--- src/rtl/sdp_ram_be.sv ---
// Simple-dual-port RAM with a byte-enabled write port, an independent read port,
// configurable read latency and read-during-write policy, and a built-in clear sequencer.
module sdp_ram_be #(
  parameter int DATA_WIDTH     = 32,
  parameter int ADDR_WIDTH     = 5,
  parameter int DEPTH          = 32,
  parameter int RD_LATENCY     = 1,
  parameter int WRITE_FIRST    = 0,
  parameter int CLEAR_ON_RESET = 1
) (
  input  logic                    clk,
  input  logic                    rst,
  input  logic                    wr_en,
  input  logic [ADDR_WIDTH-1:0]   wr_addr,
  input  logic [DATA_WIDTH-1:0]   wr_data,
  input  logic [DATA_WIDTH/8-1:0] wr_be,
  input  logic                    rd_en,
  input  logic [ADDR_WIDTH-1:0]   rd_addr,
  output logic [DATA_WIDTH-1:0]   rd_data,
  output logic                    rd_valid,
  input  logic                    clr_req,
  output logic                    busy
);

  localparam int NUM_BYTES = DATA_WIDTH / 8;
  localparam logic [ADDR_WIDTH:0]   DEPTH_EXT = (ADDR_WIDTH + 1)'(DEPTH);
  localparam logic [ADDR_WIDTH-1:0] LAST_ADDR = ADDR_WIDTH'(DEPTH - 1);

  typedef enum logic {IDLE, CLEAR} state_t;

  state_t                  state;
  logic [ADDR_WIDTH-1:0]   clr_cnt;
  logic [DATA_WIDTH-1:0]   mem [DEPTH];
  logic [DATA_WIDTH-1:0]   rd_word;
  logic [DATA_WIDTH-1:0]   s1_data;
  logic                    s1_valid;
  logic                    idle;
  logic                    wr_hit;
  logic                    rd_acc;
  logic                    rd_in_range;
  logic                    clr_wr;

  assign idle        = (state == IDLE);
  assign wr_hit      = idle && !rst && wr_en && ({1'b0, wr_addr} < DEPTH_EXT);
  assign rd_acc      = idle && rd_en;
  assign rd_in_range = ({1'b0, rd_addr} < DEPTH_EXT);
  assign clr_wr      = (state == CLEAR) && !rst;
  assign busy        = (state == CLEAR);

  always_ff @(posedge clk or posedge rst) begin
    if (rst) begin
      state   <= (CLEAR_ON_RESET != 0) ? CLEAR : IDLE;
      clr_cnt <= '0;
    end else begin
      case (state)
        IDLE: begin
          if (clr_req) begin
            state   <= CLEAR;
            clr_cnt <= '0;
          end
        end
        CLEAR: begin
          if (clr_cnt == LAST_ADDR) begin
            state   <= IDLE;
            clr_cnt <= '0;
          end else begin
            clr_cnt <= clr_cnt + 1'b1;
          end
        end
        default: state <= IDLE;
      endcase
    end
  end

  // The clear sequencer shares the single write port; user writes only land in IDLE.
  always_ff @(posedge clk) begin
    if (clr_wr) begin
      mem[clr_cnt] <= '0;
    end else if (wr_hit) begin
      for (int i = 0; i < NUM_BYTES; i++) begin
        if (wr_be[i]) begin
          mem[wr_addr][8*i +: 8] <= wr_data[8*i +: 8];
        end
      end
    end
  end

  always_comb begin
    rd_word = '0;
    if (rd_in_range) begin
      rd_word = mem[rd_addr];
      if ((WRITE_FIRST != 0) && wr_hit && (wr_addr == rd_addr)) begin
        for (int i = 0; i < NUM_BYTES; i++) begin
          if (wr_be[i]) begin
            rd_word[8*i +: 8] = wr_data[8*i +: 8];
          end
        end
      end
    end
  end

  always_ff @(posedge clk or posedge rst) begin
    if (rst) begin
      s1_valid <= 1'b0;
      s1_data  <= '0;
    end else begin
      s1_valid <= rd_acc;
      if (rd_acc) begin
        s1_data <= rd_word;
      end
    end
  end

  generate
    if (RD_LATENCY == 2) begin : g_lat2
      logic [DATA_WIDTH-1:0] s2_data;
      logic                  s2_valid;

      // Extra output stage; data only advances with a valid read so rd_data holds otherwise.
      always_ff @(posedge clk or posedge rst) begin
        if (rst) begin
          s2_valid <= 1'b0;
          s2_data  <= '0;
        end else begin
          s2_valid <= s1_valid;
          if (s1_valid) begin
            s2_data <= s1_data;
          end
        end
      end

      assign rd_data  = s2_data;
      assign rd_valid = s2_valid;
    end else begin : g_lat1
      assign rd_data  = s1_data;
      assign rd_valid = s1_valid;
    end
  endgenerate

endmodule

--- config.mk ---
export PLATFORM = ihp-sg13g2
export DESIGN_NAME = sdp_ram_be
export DESIGN_NICKNAME = d
export VERILOG_FILES = /design/src/rtl/sdp_ram_be.sv
export SDC_FILE = /design/constraint.sdc
export NUM_CORES = 1
export LEC_CHECK = 0
export BUFFER_PORTS_ARGS = -buffer_cell sg13g2_buf_1
export CAP_MARGIN = 20
export CORE_MARGIN = 20
export CORE_UTILIZATION = 45
export CTS_CLUSTER_DIAMETER = 60
export DETAILED_ROUTE_END_ITERATION = 8
export MAX_ROUTING_LAYER = Metal4
export PLACE_DENSITY = 0.71
export SYNTH_ARGS = -nofsm -noshare
export SYNTH_HDL_FRONTEND = slang
export SYNTH_SLANG_ARGS = --single-unit
--- constraint.sdc ---
create_clock -name clk -period 1.66 [get_ports clk]
set_input_delay 0.083 -clock clk [delete_from_list [all_inputs] [get_ports clk]]
set_output_delay 0.083 -clock clk [all_outputs]
set_load 0.005 [all_outputs]
==> results of run 1 <==
synthesized netlist by cell type:
master and instances:
nand3b_1 8, or3_1 4, buf_1 135, and2_1 39
tiehi 1, inv_1 13, a221oi_1 1, or4_1 2
a21oi_2 14, mux2_1 1072, buf_2 143, or2_1 98
dfrbpq_1 1063, inv_4 1, nor4_2 11, nand2b_1 18
nor2_2 1, nor3_2 41, and3_1 1, buf_16 6
a21o_1 19, nand2_1 44, nor2_1 17, mux4_1 259
a21oi_1 14, nor3_1 12, nor4_1 28, buf_4 136
nor2b_1 19, o21ai_1 111, buf_8 20, nand3_1 64
a22oi_1 13
per-stage QoR:
step                instance area (um^2)  util [%]  power (uW)  worst slack, ns
global placement                  105000      51.6       42600           -0.285
finish                            116000      57.0       70500           0.0477
global route                      116000      57.0       72000          -0.0386
detailed placement                105000      51.6       42600           -0.288
floorplan                          99800         -       40600            0.219
CTS                               116000      56.8       70400          0.00145
flip-flops by register name (all words and copies together) (netlist names):
| signal | cells |
|---|---|
| mem | 1024 |
| busy | 1 |
| clr_cnt | 5 |
| rd_valid | 1 |
| rd_data | 32 |
power by group:
part / switching [uW] / total, uW / internal (uW)
registers: 308 / 36000 / 35700
logic: 3090 / 6650 / 3560
clock network: 8620 / 27900 / 19200
layout make-up:
cell class,instances,area share [%]
Clock buffer,223,8.57
Clock inverter,27,0.158
Sequential cell,1063,44.9
Multi-Input combinational cell,1910,30.4
Timing Repair Buffer,773,9.51
Antenna cell,6,0.0281
Tie cell,1024,6.40
Inverter,14,0.0704
path summary, 6_finish.rpt:
| kind | startpoint | to | slack (ns) | cells after the start |
|---|---|---|---|---|
| setup / recovery | busy | mem[8][30] | 0.05 | 10 |
| hold / removal | wr_data[20] | mem[23][20] | 0.06 | 4 |
| setup reg to reg | busy | mem[8][30] | 0.05 | 10 |
| hold reg to reg | rd_data[2] | rd_data[2] | 0.29 | 2 |
| max in group asynchronous | rst | rd_data[11] | 1.11 | 4 |
| min in group asynchronous | rst | busy | 0.27 | 2 |
worst max-delay path, stage by stage, from the launching register on:
cell and delay [ns]:
dfrbpq_2 0.19, nand3b_1 0.10, buf_4 0.11, nor2_2 0.10
buf_1 0.10, mux2_2 0.20, buf_8 0.10, buf_1 0.10
nor3_1 0.17, buf_8 0.15, mux2_1 0.17
cells in the final DEF (no fill, tap or decap), types with 4 or more instances in the layout:
master / synthesis / routed
mux2_1: 1072 / 1069
dfrbpq_1: 1063 / 1062
tiehi: 1 / 1024
buf_1: 135 / 269
mux4_1: 259 / 259
buf_8: 20 / 250
buf_16: 6 / 219
buf_4: 136 / 125
o21ai_1: 111 / 111
buf_2: 143 / 109
or2_1: 98 / 97
nand3_1: 64 / 64
nor3_2: 41 / 44
nand2_1: 44 / 43
and2_1: 39 / 31
nor4_1: 28 / 28
inv_1: 13 / 26
dlygate4sd3_1: 0 / 24
nand2b_1: 18 / 18
nor2b_1: 19 / 17
nor2_1: 17 / 16
a21oi_1: 14 / 14
a21oi_2: 14 / 14
a22oi_1: 13 / 13
a21o_1: 19 / 12
nor4_2: 11 / 11
inv_2: 0 / 11
nor3_1: 12 / 9
nand3b_1: 8 / 8
and2_2: 0 / 8
a21o_2: 0 / 7
antennanp: 0 / 6
inv_4: 1 / 4
metal layers:
| metal | share of wire (%) | GRT usage, % | vias up |
|---|---|---|---|
| Metal2 | 52 | 22.7 | 14367 |
| Metal3 | 47 | 16.7 | 351 |
| Metal1 | - | - | 15714 |
| Metal4 | 1.2 | 0.0170 | 0 |
| Metal5 | 0 | - | - |
cells by family (layout without fill, tap and decap cells):
family	Yosys count	after routing	synth area share, %
simple gates	407	407	4.47
compound gates	172	172	1.88
buf+inv	454	1037	5.50
mux	1331	1331	31.8
other cells	1	1030	0.00786
flops	1063	1063	56.4
what timing repair did:
action                                 4_1_cts  5_1_grt
resized for setup                           11       46
hold buffers                                23        1
endpoints found under the hold margin       67        1
pin swaps                                    6       22
setup buffers                                6       15
setup endpoints to repair                  317      784
==> flow_summary.rst, run 1 <==
.. list-table::
   :header-rows: 1

   * - Metric
     - Value
   * - First-pass DRT Iterations
     - 5
   * - Maximum vdd ir drop
     - between 0.03 and 0.04 V
   * - TAP cells
     - 0
   * - Flops & latches, synth
     - around 1.1k
   * - Failing checks
     - fanout limit
   * - Cell area after synthesis
     - 92,300 um^2
   * - Element type at the critical path end
     - flop
   * - Routed wire per std cell
     - roughly 37 um
   * - Outcome
     - complete, but fails checks
   * - Maximum root-to-sink buffer count
     - 4
   * - Via count
     - 30.4k
   * - Via count of the first global-routing pass
     - ~34k
   * - DIE HEIGHT
     - slightly below 500 um
   * - CP Max Fanout
     - 8
   * - Crit path time final
     - around 1.6 ns
   * - Layout Cells excl Fill
     - roughly 5.0k
   * - Multi-input combinational cell area
     - ~35,000 um^2
   * - Total wire length
     - between 150 and 200 mm
   * - Layout fillers
     - 9,679
   * - Area taken by flip-flops and latches
     - between 50,000 and 60,000 um^2
   * - Number of max-fanout violations in the final report
     - 2
   * - Highest achievable clock rate
     - 620 MHz
   * - Maximum number of pins on one net before global-route repair
     - 17
   * - Yosys synthesis warning count
     - 1
   * - Final cycle utilization of the critical path
     - approximately 97%
   * - Post-synthesis instance total
     - roughly 3.4k
   * - Count of final max-slew check failures
     - 0
   * - Hold Crit Class
     - input port to flop
   * - Start-to-end type of the worst setup path
     - flop to flop
   * - Die area
     - approximately 240,000 um^2
   * - Post-placement cell count
     - roughly 4.7k
   * - Actual slew at the worst max-slew pin
     - approximately 0.44 ns
   * - Layout-stage area growth over the synthesis result
     - 25.7%
   * - Pwr per Cell Area
     - between 600 and 700 nW/um^2
   * - TritonCTS clock tree
     - done
   * - Number of placement rows
     - about 120
   * - Antenna violations before repair
     - 5
   * - Core ar.
     - 204,000 um^2
   * - Metal2 Routed Length
     - between 90 and 100 mm
   * - Via density per instance
     - slightly above 6
   * - Global placer's final weighted congestion
     - 0.612
   * - Worst-case clock skew
     - roughly 0.014 ns
   * - Routed length on Metal3
     - slightly below 90 mm
   * - Number of maximum-capacitance violations
     - 0
   * - Post-DP HPWL
     - approximately 140 mm
   * - Global-route wire length before repair
     - 272 mm
   * - Clock-pin slew of the registers on the worst-case setup and hold paths
     - around 0.020 ns
   * - Largest cells by area after synthesis
     - dfrbpq_1 (56%), mux2_1 (21%), mux4_1 (11%)
   * - Detail Route Antenna Nets
     - 0
   * - Number of H-tree branching levels
     - 5
   * - Remaining global-route overflow
     - 0
   * - Detail Route Metal4 WL
     - approximately 2.3 mm
   * - Post-synthesis cell type count
     - 33
   * - Top cell type by total area after synthesis
     - dfrbpq_1
   * - Register area share after synthesis
     - 56.4%
   * - Number of design rule violations left after detail routing
     - 0
   * - Final-layout setup total negative slack
     - 0 ns
   * - Count of input and output buffers
     - 84
   * - Clk root buf
     - buf_16
   * - Cts bufs inserted
     - 195
   * - Top cell type's share of synthesized area
     - between 50% and 60%
   * - Overall routing resource usage
     - between 10% and 20%
   * - Share of layout cells above drive strength 1
     - 16.2%
   * - CP Data Arrival Time
     - 1.91 ns
   * - Number of ports placed on the die boundary
     - between 80 and 90
   * - Post-Syn Area per Cell
     - between 20 and 30 um^2
   * - Normalized max-slew margin
     - 82.5%
   * - Nature of the critical path startpoint
     - flop
   * - # setup viols final
     - 0
   * - Leakage power
     - between 6 and 7 uW
   * - Initial core utilization
     - between 40 and 50%
   * - Number of hold-slack violations in the final timing report
     - 0
   * - Setup repair after global routing missed its margin
     - true
   * - Critical path required time
     - around 2.0 ns
   * - Nets@finish
     - just over 5k
   * - Clock sinks
     - 1,063
   * - Number of DRC markers in iteration 0
     - about 1.3k
   * - Final worst hold slack
     - 0.0627 ns
   * - Clock latency of the later-clocked register in the worst-skew pair
     - 0.42 ns
   * - DIE WIDTH
     - slightly below 500 um
Note: power is estimated with default switching activity, not from simulation.
==> inputs of run 2 (changes only) <==
--- a/config.mk
+++ b/config.mk
@@ -12,7 +12,7 @@
 export CTS_CLUSTER_DIAMETER = 60
 export DETAILED_ROUTE_END_ITERATION = 8
 export MAX_ROUTING_LAYER = Metal4
-export PLACE_DENSITY = 0.71
+export PLACE_DENSITY = 0.7
 export SYNTH_ARGS = -nofsm -noshare
 export SYNTH_HDL_FRONTEND = slang
 export SYNTH_SLANG_ARGS = --single-unit
==> flow_summary.rst, run 2 (synthesized netlist as in run 1, its figures left out) <==
.. list-table::
   :header-rows: 1

   * - Metric
     - Value
   * - Hold path endpoint
     - mem[12][10] (was mem[23][20])
   * - Reg-to-reg slack, setup
     - 0.02 ns (was 0.05 ns)
   * - Layout Cells excl Fill
     - 5,019 (was 5,040)
   * - Largest reg by FF count
     - mem (unchanged)
   * - Number of placement rows
     - 119 (unchanged)
   * - Antenna violations before repair
     - 6 (was 5)
   * - First-pass DRT Iterations
     - 5 (unchanged)
   * - Commonest non-fill, non-tap cell in the layout
     - mux2_1 (unchanged)
   * - Crit path cell chain
     - nand3b_1 -> buf_2 -> buf_1 -> nor4_2 -> a21oi_2 -> nor3_1 -> buf_8 -> mux2_1 (was nand3b_1 -> buf_4 -> nor2_2 -> buf_1 -> mux2_2 -> buf_8 -> buf_1 -> nor3_1 -> buf_8 -> mux2_1)
   * - Net Sw Power
     - 11,900 uW (was 12,000 uW)
   * - Routed wire per std cell
     - 36.5 um (was 36.7 um)
   * - Worst-case clock skew
     - 0.00820 ns (was 0.0136 ns)
   * - Number of design rule violations left after detail routing
     - 0 (unchanged)
   * - Initial core utilization
     - 45.4% (unchanged)
   * - Via count of the first global-routing pass
     - 33.2k (was 33.7k)
   * - DIE HEIGHT
     - 493 um (unchanged)
   * - Start-to-end type of the worst setup path
     - flop to flop (unchanged)
   * - Total wire length
     - 183 mm (was 185 mm)
   * - Placed Area
     - 105,000 um^2 (about the same)
   * - Highest-count cells in the layout ignoring fill and taps
     - mux2_1 (1,072), dfrbpq_1 (1,063), tiehi (1,024) (was mux2_1 (1,069), dfrbpq_1 (1,062), tiehi (1,024))
   * - Number of DRC markers in iteration 0
     - 1,239 (was 1,342)
   * - Portion of total power attributed to combinational logic
     - 9.1% (was 9.4%)
   * - Buffers plus inverters on the worst setup path
     - 3 (was 5)
   * - Global placer's final weighted congestion
     - 0.608 (was 0.612)
   * - Crit path time final
     - 1.64 ns (was 1.61 ns)
   * - Min-Delay Path Depth
     - 4 (unchanged)
   * - Count of final max-slew check failures
     - 0 (unchanged)
   * - Clock latency of the later-clocked register in the worst-skew pair
     - 0.42 ns (about the same)
   * - Net Sw Frac
     - 17.0% (about the same)
   * - Clock sinks
     - 1,063 (unchanged)
   * - Via density per instance
     - 5.99 (was 6.04)
   * - CP Data Arrival Time
     - 1.94 ns (was 1.91 ns)
   * - Critical path required time
     - 1.95 ns (was 1.96 ns)
   * - Hold Crit Class
     - input port to flop (unchanged)
   * - Startpoint of the lowest-slack hold path
     - wr_data[10] (was wr_data[20])
   * - Final cycle utilization of the critical path
     - 99.1% (was 97.1%)
   * - Total internal power
     - 58,100 uW (was 58,500 uW)
   * - Post-placement cell count
     - 4,742 (was 4,741)
   * - Die area
     - 243,000 um^2 (unchanged)
   * - Nature of the critical path startpoint
     - flop (unchanged)
   * - Number of max-fanout violations in the final report
     - 1 (was 2)
   * - Pwr per Cell Area
     - 605 nW/um^2 (was 608 nW/um^2)
   * - Crit Reg-Reg Endpoint
     - mem[8][31] (was mem[8][30])
   * - Worst reg2reg path startpoint
     - busy (unchanged)
   * - Cts bufs inserted
     - 193 (was 195)
   * - Maximum root-to-sink buffer count
     - 4 (unchanged)
   * - Clock-pin slew of the registers on the worst-case setup and hold paths
     - 0.02 ns (about the same)
   * - Number of ports placed on the die boundary
     - 85 (unchanged)
   * - Setup repair after global routing missed its margin
     - true (unchanged)
   * - Part of the total power dissipated in sequential elements
     - 51.5% (was 51.1%)
   * - Cell family with most CP delay
     - simple AND/OR/NAND/NOR gates (was buffers and inverters)
   * - Leakage power
     - 6.49 uW (was 6.47 uW)
   * - Flip-flop count of the largest register, all copies and words added
     - 1,024 (unchanged)
   * - Detail Route Antenna Nets
     - 0 (unchanged)
   * - DIE WIDTH
     - 493 um (unchanged)
   * - Count of cell instances traversed by the critical path
     - 8 (was 10)
   * - Cell count of the worst reg-to-reg path
     - 8 (was 10)
   * - Maximum number of pins on one net before global-route repair
     - 17 (unchanged)
   * - Final core area utilization
     - 56.7% (was 57.0%)
   * - Overall routing resource usage
     - 13.2% (was 13.4%)
   * - Remaining global-route overflow
     - 0 (unchanged)
   * - Element type at the critical path end
     - flop (unchanged)
   * - Number of hold-slack violations in the final timing report
     - 0 (unchanged)
   * - TritonCTS clock tree
     - done (unchanged)
   * - Failing checks
     - fanout limit (unchanged)
   * - Outcome
     - complete, but fails checks (unchanged)
   * - Clk root buf
     - buf_16 (unchanged)
   * - Count of input and output buffers
     - 84 (unchanged)
   * - Actual slew at the worst max-slew pin
     - 0.572 ns (was 0.440 ns)
   * - Core ar.
     - 204,000 um^2 (unchanged)
   * - Share of power burned in the clock network
     - 39.4% (was 39.5%)
   * - Via count
     - 30.1k (was 30.4k)
   * - Post-DP HPWL
     - 137 mm (about the same)
   * - Number of H-tree branching levels
     - 5 (unchanged)
   * - # setup viols final
     - 0 (unchanged)
   * - Share of layout cells above drive strength 1
     - 15.0% (was 16.2%)
   * - TAP cells
     - 0 (unchanged)
   * - Critical-path top delay cell
     - nor4_2 (was mux2_2)
   * - Normalized max-slew margin
     - 77.2% (was 82.5%)
   * - Layout Cell Area excl Fill
     - 116,000 um^2 (about the same)
   * - Nets@finish
     - 5,014 (was 5,032)
   * - Overall power consumption
     - 69,900 uW (was 70,500 uW)
   * - Highest achievable clock rate
     - 608 MHz (was 620 MHz)
   * - Layout-stage area growth over the synthesis result
     - 25.1% (was 25.7%)
   * - Longest individual stage delay on the worst path
     - 0.21 ns (was 0.20 ns)
   * - Number of maximum-capacitance violations
     - 0 (unchanged)
   * - Maximum vdd ir drop
     - 0.0109 V (was 0.0309 V)
   * - Global-route wire length before repair
     - 268 mm (was 272 mm)
   * - CP Max Fanout
     - 8 (unchanged)
## run 2: cell count changes in the layout (fill, tap and decap cells not counted), moves of 2 or more
cell / before / now
a21o_2: 7 / 4
mux2_2: 3 / 0
buf_16: 219 / 214
buf_4: 125 / 57
nor2b_1: 17 / 19
nor2b_2: 2 / 0
a21o_1: 12 / 15
inv_2: 11 / 9
and2_1: 31 / 38
buf_1: 269 / 290
buf_8: 250 / 272
and2_2: 8 / 1
buf_2: 109 / 122
mux2_1: 1069 / 1072
## run 2: how the worst max path moves through the flow
| stage | start | end | slack (ns) |
|---|---|---|---|
| final | busy | mem[8][31] | 0.02 |
| after CTS | busy | mem[23][14] | 0.001 |
| after detailed placement | wr_be[1] | mem[8][20] | -0.32 |
| after floorplan | busy | mem[17][10] | 0.22 |
| after global placement | wr_be[2] | mem[6][18] | -0.34 |
| after global routing | busy | mem[31][26] | -0.01 |
## run 2: timing repair
item	CTS	global route
endpoints found under the setup margin	24	177
pin swaps	0	1
setup buffers	0	2
gates resized for setup	2	10
hold endpoints to repair	63	0
hold buffers	24	0
## run 2: power by group through the flow
| stage | sequential [uW] | combinational, uW | clock (uW) |
|---|---|---|---|
| 6_report | 36000 | 6350 | 27600 |
| 3_3_place_gp | 36300 | 6190 | 0 |
| 2_1_floorplan | 36100 | 4480 | 0 |
| 5_1_grt | 36000 | 6710 | 28700 |
| 3_5_place_dp | 36300 | 6210 | 0 |
| 4_1_cts | 36000 | 6280 | 27700 |
## run 2: through the flow
stage / setup TNS (ns) / hold WS, ns / worst slack (ns)
after floorplan: 0 / 0.221 / 0.219
after global placement: -154.18 / 0.273 / -0.342
after detailed placement: -150.35 / 0.276 / -0.322
after CTS: 0 / 0.00110 / 0.00138
after global routing: -0.107 / 0.0162 / -0.0145
final: 0 / 0.0765 / 0.0154
## run 2: layer usage
layer | global-route usage (%) | vias to the layer above | routed length, um
Metal5 | - | - | 0
Metal4 | 0.0408 | 0 | 2830
Metal3 | 16.5 | 346 | 85700
Metal2 | 22.3 | 14056 | 94600
Metal1 | - | 15680 | -
## run 2: area by class of cell
type,count,area (um^2)
tie cells,1024,7430
clock inverters,24,163
repair buffers,757,10700
flip-flops and latches,1063,52100
fillers,9754,88100
diodes,5,27.2
clock buffers,222,9850
inverters,14,81.6
multi-input cells,1910,35200
## run 2: worst min-delay path, stage by stage
cell and delay, ns:
buf_1 0.06, and2_1 0.11, buf_8 0.10, mux2_1 0.11
==> inputs of run 3 (changes only) <==
--- a/config.mk
+++ b/config.mk
@@ -9,6 +9,7 @@
 export CAP_MARGIN = 20
 export CORE_MARGIN = 20
 export CORE_UTILIZATION = 45
+export CTS_BUF_LIST = sg13g2_buf_8
 export CTS_CLUSTER_DIAMETER = 60
 export DETAILED_ROUTE_END_ITERATION = 8
 export MAX_ROUTING_LAYER = Metal4
==> constraint.sdc (replaced) <==
create_clock -name clk -period 1.66 [get_ports clk]
set_input_delay 0.332 -clock clk [delete_from_list [all_inputs] [get_ports clk]]
set_output_delay 0.332 -clock clk [all_outputs]
set_load 0.005 [all_outputs]
==> flow_summary.rst, run 3 (synthesized netlist as in run 1, its figures left out) <==
.. list-table::
   :header-rows: 1

   * - Metric
     - Value
   * - Outcome
     - complete, but fails checks (unchanged)
   * - Failing checks
     - fanout limit (unchanged)
   * - DIE HEIGHT
     - 493 um (unchanged)
   * - Routed length on Metal3
     - 85.1 mm (was 85.7 mm)
   * - Total wire length
     - 182 mm (was 183 mm)
   * - Count of input and output buffers
     - 84 (unchanged)
   * - Worst-case clock skew
     - 0.0191 ns (was 0.00820 ns)
   * - DIE WIDTH
     - 493 um (unchanged)
   * - Number of hold-slack violations in the final timing report
     - 0 (unchanged)
   * - Cts bufs inserted
     - 192 (was 193)
   * - Cell family with most CP delay
     - simple AND/OR/NAND/NOR gates (unchanged)
   * - Element type at the critical path end
     - flop (unchanged)
   * - Count of final max-slew check failures
     - 0 (unchanged)
   * - Start-to-end type of the worst setup path
     - flop to flop (unchanged)
   * - Routed wire per std cell
     - 35.8 um (was 36.5 um)
   * - Final core area utilization
     - 55.3% (was 56.7%)
   * - Commonest non-fill, non-tap cell in the layout
     - mux2_1 (unchanged)
   * - Normalized max-slew margin
     - 85.0% (was 77.2%)
   * - Highest achievable clock rate
     - 611 MHz (was 608 MHz)
   * - Number of DRC markers in iteration 0
     - 1,288 (was 1,239)
   * - Multi-input combinational cell area
     - 35,300 um^2 (was 35,200 um^2)
   * - Antenna violations before repair
     - 5 (was 6)
   * - CP Data Arrival Time
     - 1.99 ns (was 1.94 ns)
   * - Via count of the first global-routing pass
     - 33.4k (was 33.2k)
   * - Clk root buf
     - buf_8 (was buf_16)
   * - CP Max Fanout
     - 8 (unchanged)
   * - Largest reg by FF count
     - mem (unchanged)
   * - # setup viols final
     - 0 (unchanged)
   * - Nets@finish
     - 5,077 (was 5,014)
   * - Initial core utilization
     - 45.4% (unchanged)
   * - Area taken by flip-flops and latches
     - 52,100 um^2 (about the same)
   * - Buffers plus inverters on the worst setup path
     - 3 (unchanged)
   * - Leakage power
     - 6.55 uW (was 6.49 uW)
   * - Highest-count cells in the layout ignoring fill and taps
     - mux2_1 (1,067), dfrbpq_1 (1,062), tiehi (1,024) (was mux2_1 (1,072), dfrbpq_1 (1,063), tiehi (1,024))
   * - Post-DP HPWL
     - 137 mm (about the same)
   * - Core ar.
     - 204,000 um^2 (unchanged)
   * - Setup repair after global routing missed its margin
     - true (unchanged)
   * - Critical path required time
     - 2.02 ns (was 1.95 ns)
   * - TAP cells
     - 0 (unchanged)
   * - Grt peak-use layer
     - Metal2 (unchanged)
   * - Clock latency of the later-clocked register in the worst-skew pair
     - 0.47 ns (was 0.42 ns)
   * - Maximum vdd ir drop
     - 0.0135 V (was 0.0109 V)
   * - First-pass DRT Iterations
     - 5 (unchanged)
   * - Layout-stage area growth over the synthesis result
     - 22.0% (was 25.1%)
   * - Hold Crit Class
     - input port to flop (unchanged)
   * - Global-route wire length before repair
     - 266 mm (was 268 mm)
   * - Most common cell type on the critical path
     - buf_2
   * - Place WS
     - -0.654 ns (was -0.322 ns)
   * - Maximum number of pins on one net before global-route repair
     - 17 (unchanged)
   * - Number of placement rows
     - 119 (unchanged)
   * - Final cycle utilization of the critical path
     - 98.5% (was 99.1%)
   * - Clock sinks
     - 1,063 (unchanged)
   * - Number of max-fanout violations in the final report
     - 1 (unchanged)
   * - Flip-flop count of the largest register, all copies and words added
     - 1,024 (unchanged)
   * - Metal2 Routed Length
     - 94.2 mm (was 94.6 mm)
   * - Number of ports placed on the die boundary
     - 85 (unchanged)
   * - Crit path cell chain
     - nand3b_1 -> nor2_2 -> mux2_2 -> buf_8 -> buf_2 -> nor3_2 -> buf_2 -> mux2_1 (was nand3b_1 -> buf_2 -> buf_1 -> nor4_2 -> a21oi_2 -> nor3_1 -> buf_8 -> mux2_1)
   * - Die area
     - 243,000 um^2 (unchanged)
   * - Detail Route Antenna Nets
     - 0 (unchanged)
   * - Longest individual stage delay on the worst path
     - 0.25 ns (was 0.21 ns)
   * - Metal3 GRT Util
     - 16.5% (about the same)
   * - Number of design rule violations left after detail routing
     - 0 (unchanged)
   * - Share of layout cells above drive strength 1
     - 17.1% (was 15.0%)
   * - Layout fillers
     - 10.0k (was 9,754)
   * - TritonCTS clock tree
     - done (unchanged)
   * - Fin worst setup slack
     - 0.0243 ns (was 0.0154 ns)
   * - Critical-path top delay cell
     - mux2_2 (was nor4_2)
   * - Detail Route Metal4 WL
     - 2.72 mm (was 2.83 mm)
   * - Clock-pin slew of the registers on the worst-case setup and hold paths
     - 0.03 ns (was 0.02 ns)
   * - Via density per instance
     - 5.92 (was 5.99)
   * - Maximum root-to-sink buffer count
     - 4 (unchanged)
   * - Crit path time final
     - 1.64 ns (about the same)
   * - Number of H-tree branching levels
     - 5 (unchanged)
   * - Metal4 global-route usage
     - 0.182% (was 0.0408%)
   * - Pwr per Cell Area
     - 525 nW/um^2 (was 605 nW/um^2)
   * - Overall routing resource usage
     - 13.1% (was 13.2%)
   * - Via count
     - 30.1k (about the same)
   * - Number of maximum-capacitance violations
     - 0 (unchanged)
   * - Metal2 Usage GRT
     - 22.0% (was 22.3%)
   * - Global placer's final weighted congestion
     - 0.605 (was 0.608)
   * - Actual slew at the worst max-slew pin
     - 0.375 ns (was 0.572 ns)
   * - Remaining global-route overflow
     - 0 (unchanged)
   * - Nature of the critical path startpoint
     - flop (unchanged)
==> run 3: cell types whose count changed in the layout (fill, tap and decap cells not counted), sizes merged <==
cell         delta
buf            +78
dlygate4sd3    -24
inv            +11
==> run 3: through the flow <==
step,TNS (ns),instances,hold slack [ns],cell area [um^2],total power (uW)
3_5_place_dp,-539.43,4802,0.278,107000,42700
5_1_grt,-1.26,5084,0.130,113000,60600
6_report,0,5084,0.210,113000,59200
2_1_floorplan,0,4451,0.270,99800,40600
3_3_place_gp,-515.09,4802,0.272,107000,42600
4_1_cts,0,5062,0.117,112000,58900
==> run 3: report_power, final <==
group / switching (uW) / internal, uW / total, uW
clock network: 6930 / 9500 / 16400
logic: 3120 / 3690 / 6810
registers: 287 / 35600 / 35900
==> run 3: worst register-to-register path: cells and delay by family (launching register included) <==
kind	cells	stage delay [ns]
flops	1	0.19
mux	2	0.42
buf+inv	3	0.40
simple gates	3	0.52
==> run 3: cell type report <==
class / instances / area share (%)
Sequential cell: 1063 / 46.2
Inverter: 14 / 0.0725
Clock buffer: 212 / 4.44
Multi-Input combinational cell: 1910 / 31.3
Timing Repair Buffer: 821 / 11.1
Tie cell: 1024 / 6.60
Antenna cell: 5 / 0.0242
Clock inverter: 35 / 0.213
==> run 3: layer usage <==
metal	part of all wire [%]	up-vias
Metal2	52	13981
Metal5	0	-
Metal4	1.5	0
Metal1	-	15806
Metal3	47	325
==> run 3: path summary, 6_finish.rpt <==
| path | start | to | slack [ns] | cells after the start |
|---|---|---|---|---|
| hold reg to reg | rd_data[2] | rd_data[2] | 0.29 | 2 |
| setup reg to reg | busy | mem[10][2] | 0.02 | 8 |
| setup / recovery | busy | mem[10][2] | 0.02 | 8 |
| max in group asynchronous | rst | rd_data[25] | 0.76 | 4 |
| min in group asynchronous | rst | rd_data[31] | 0.50 | 3 |
| hold / removal | wr_data[20] | mem[27][20] | 0.21 | 3 |
==> run 3: repair_timing <==
| item | 4_1_cts | 5_1_grt |
|---|---|---|
| pin swaps | 10 | 32 |
| setup buffers | 13 | 18 |
| resized for setup | 24 | 61 |
| endpoints found under the setup margin | 867 | 872 |
| hold buffers | 0 | 0 |
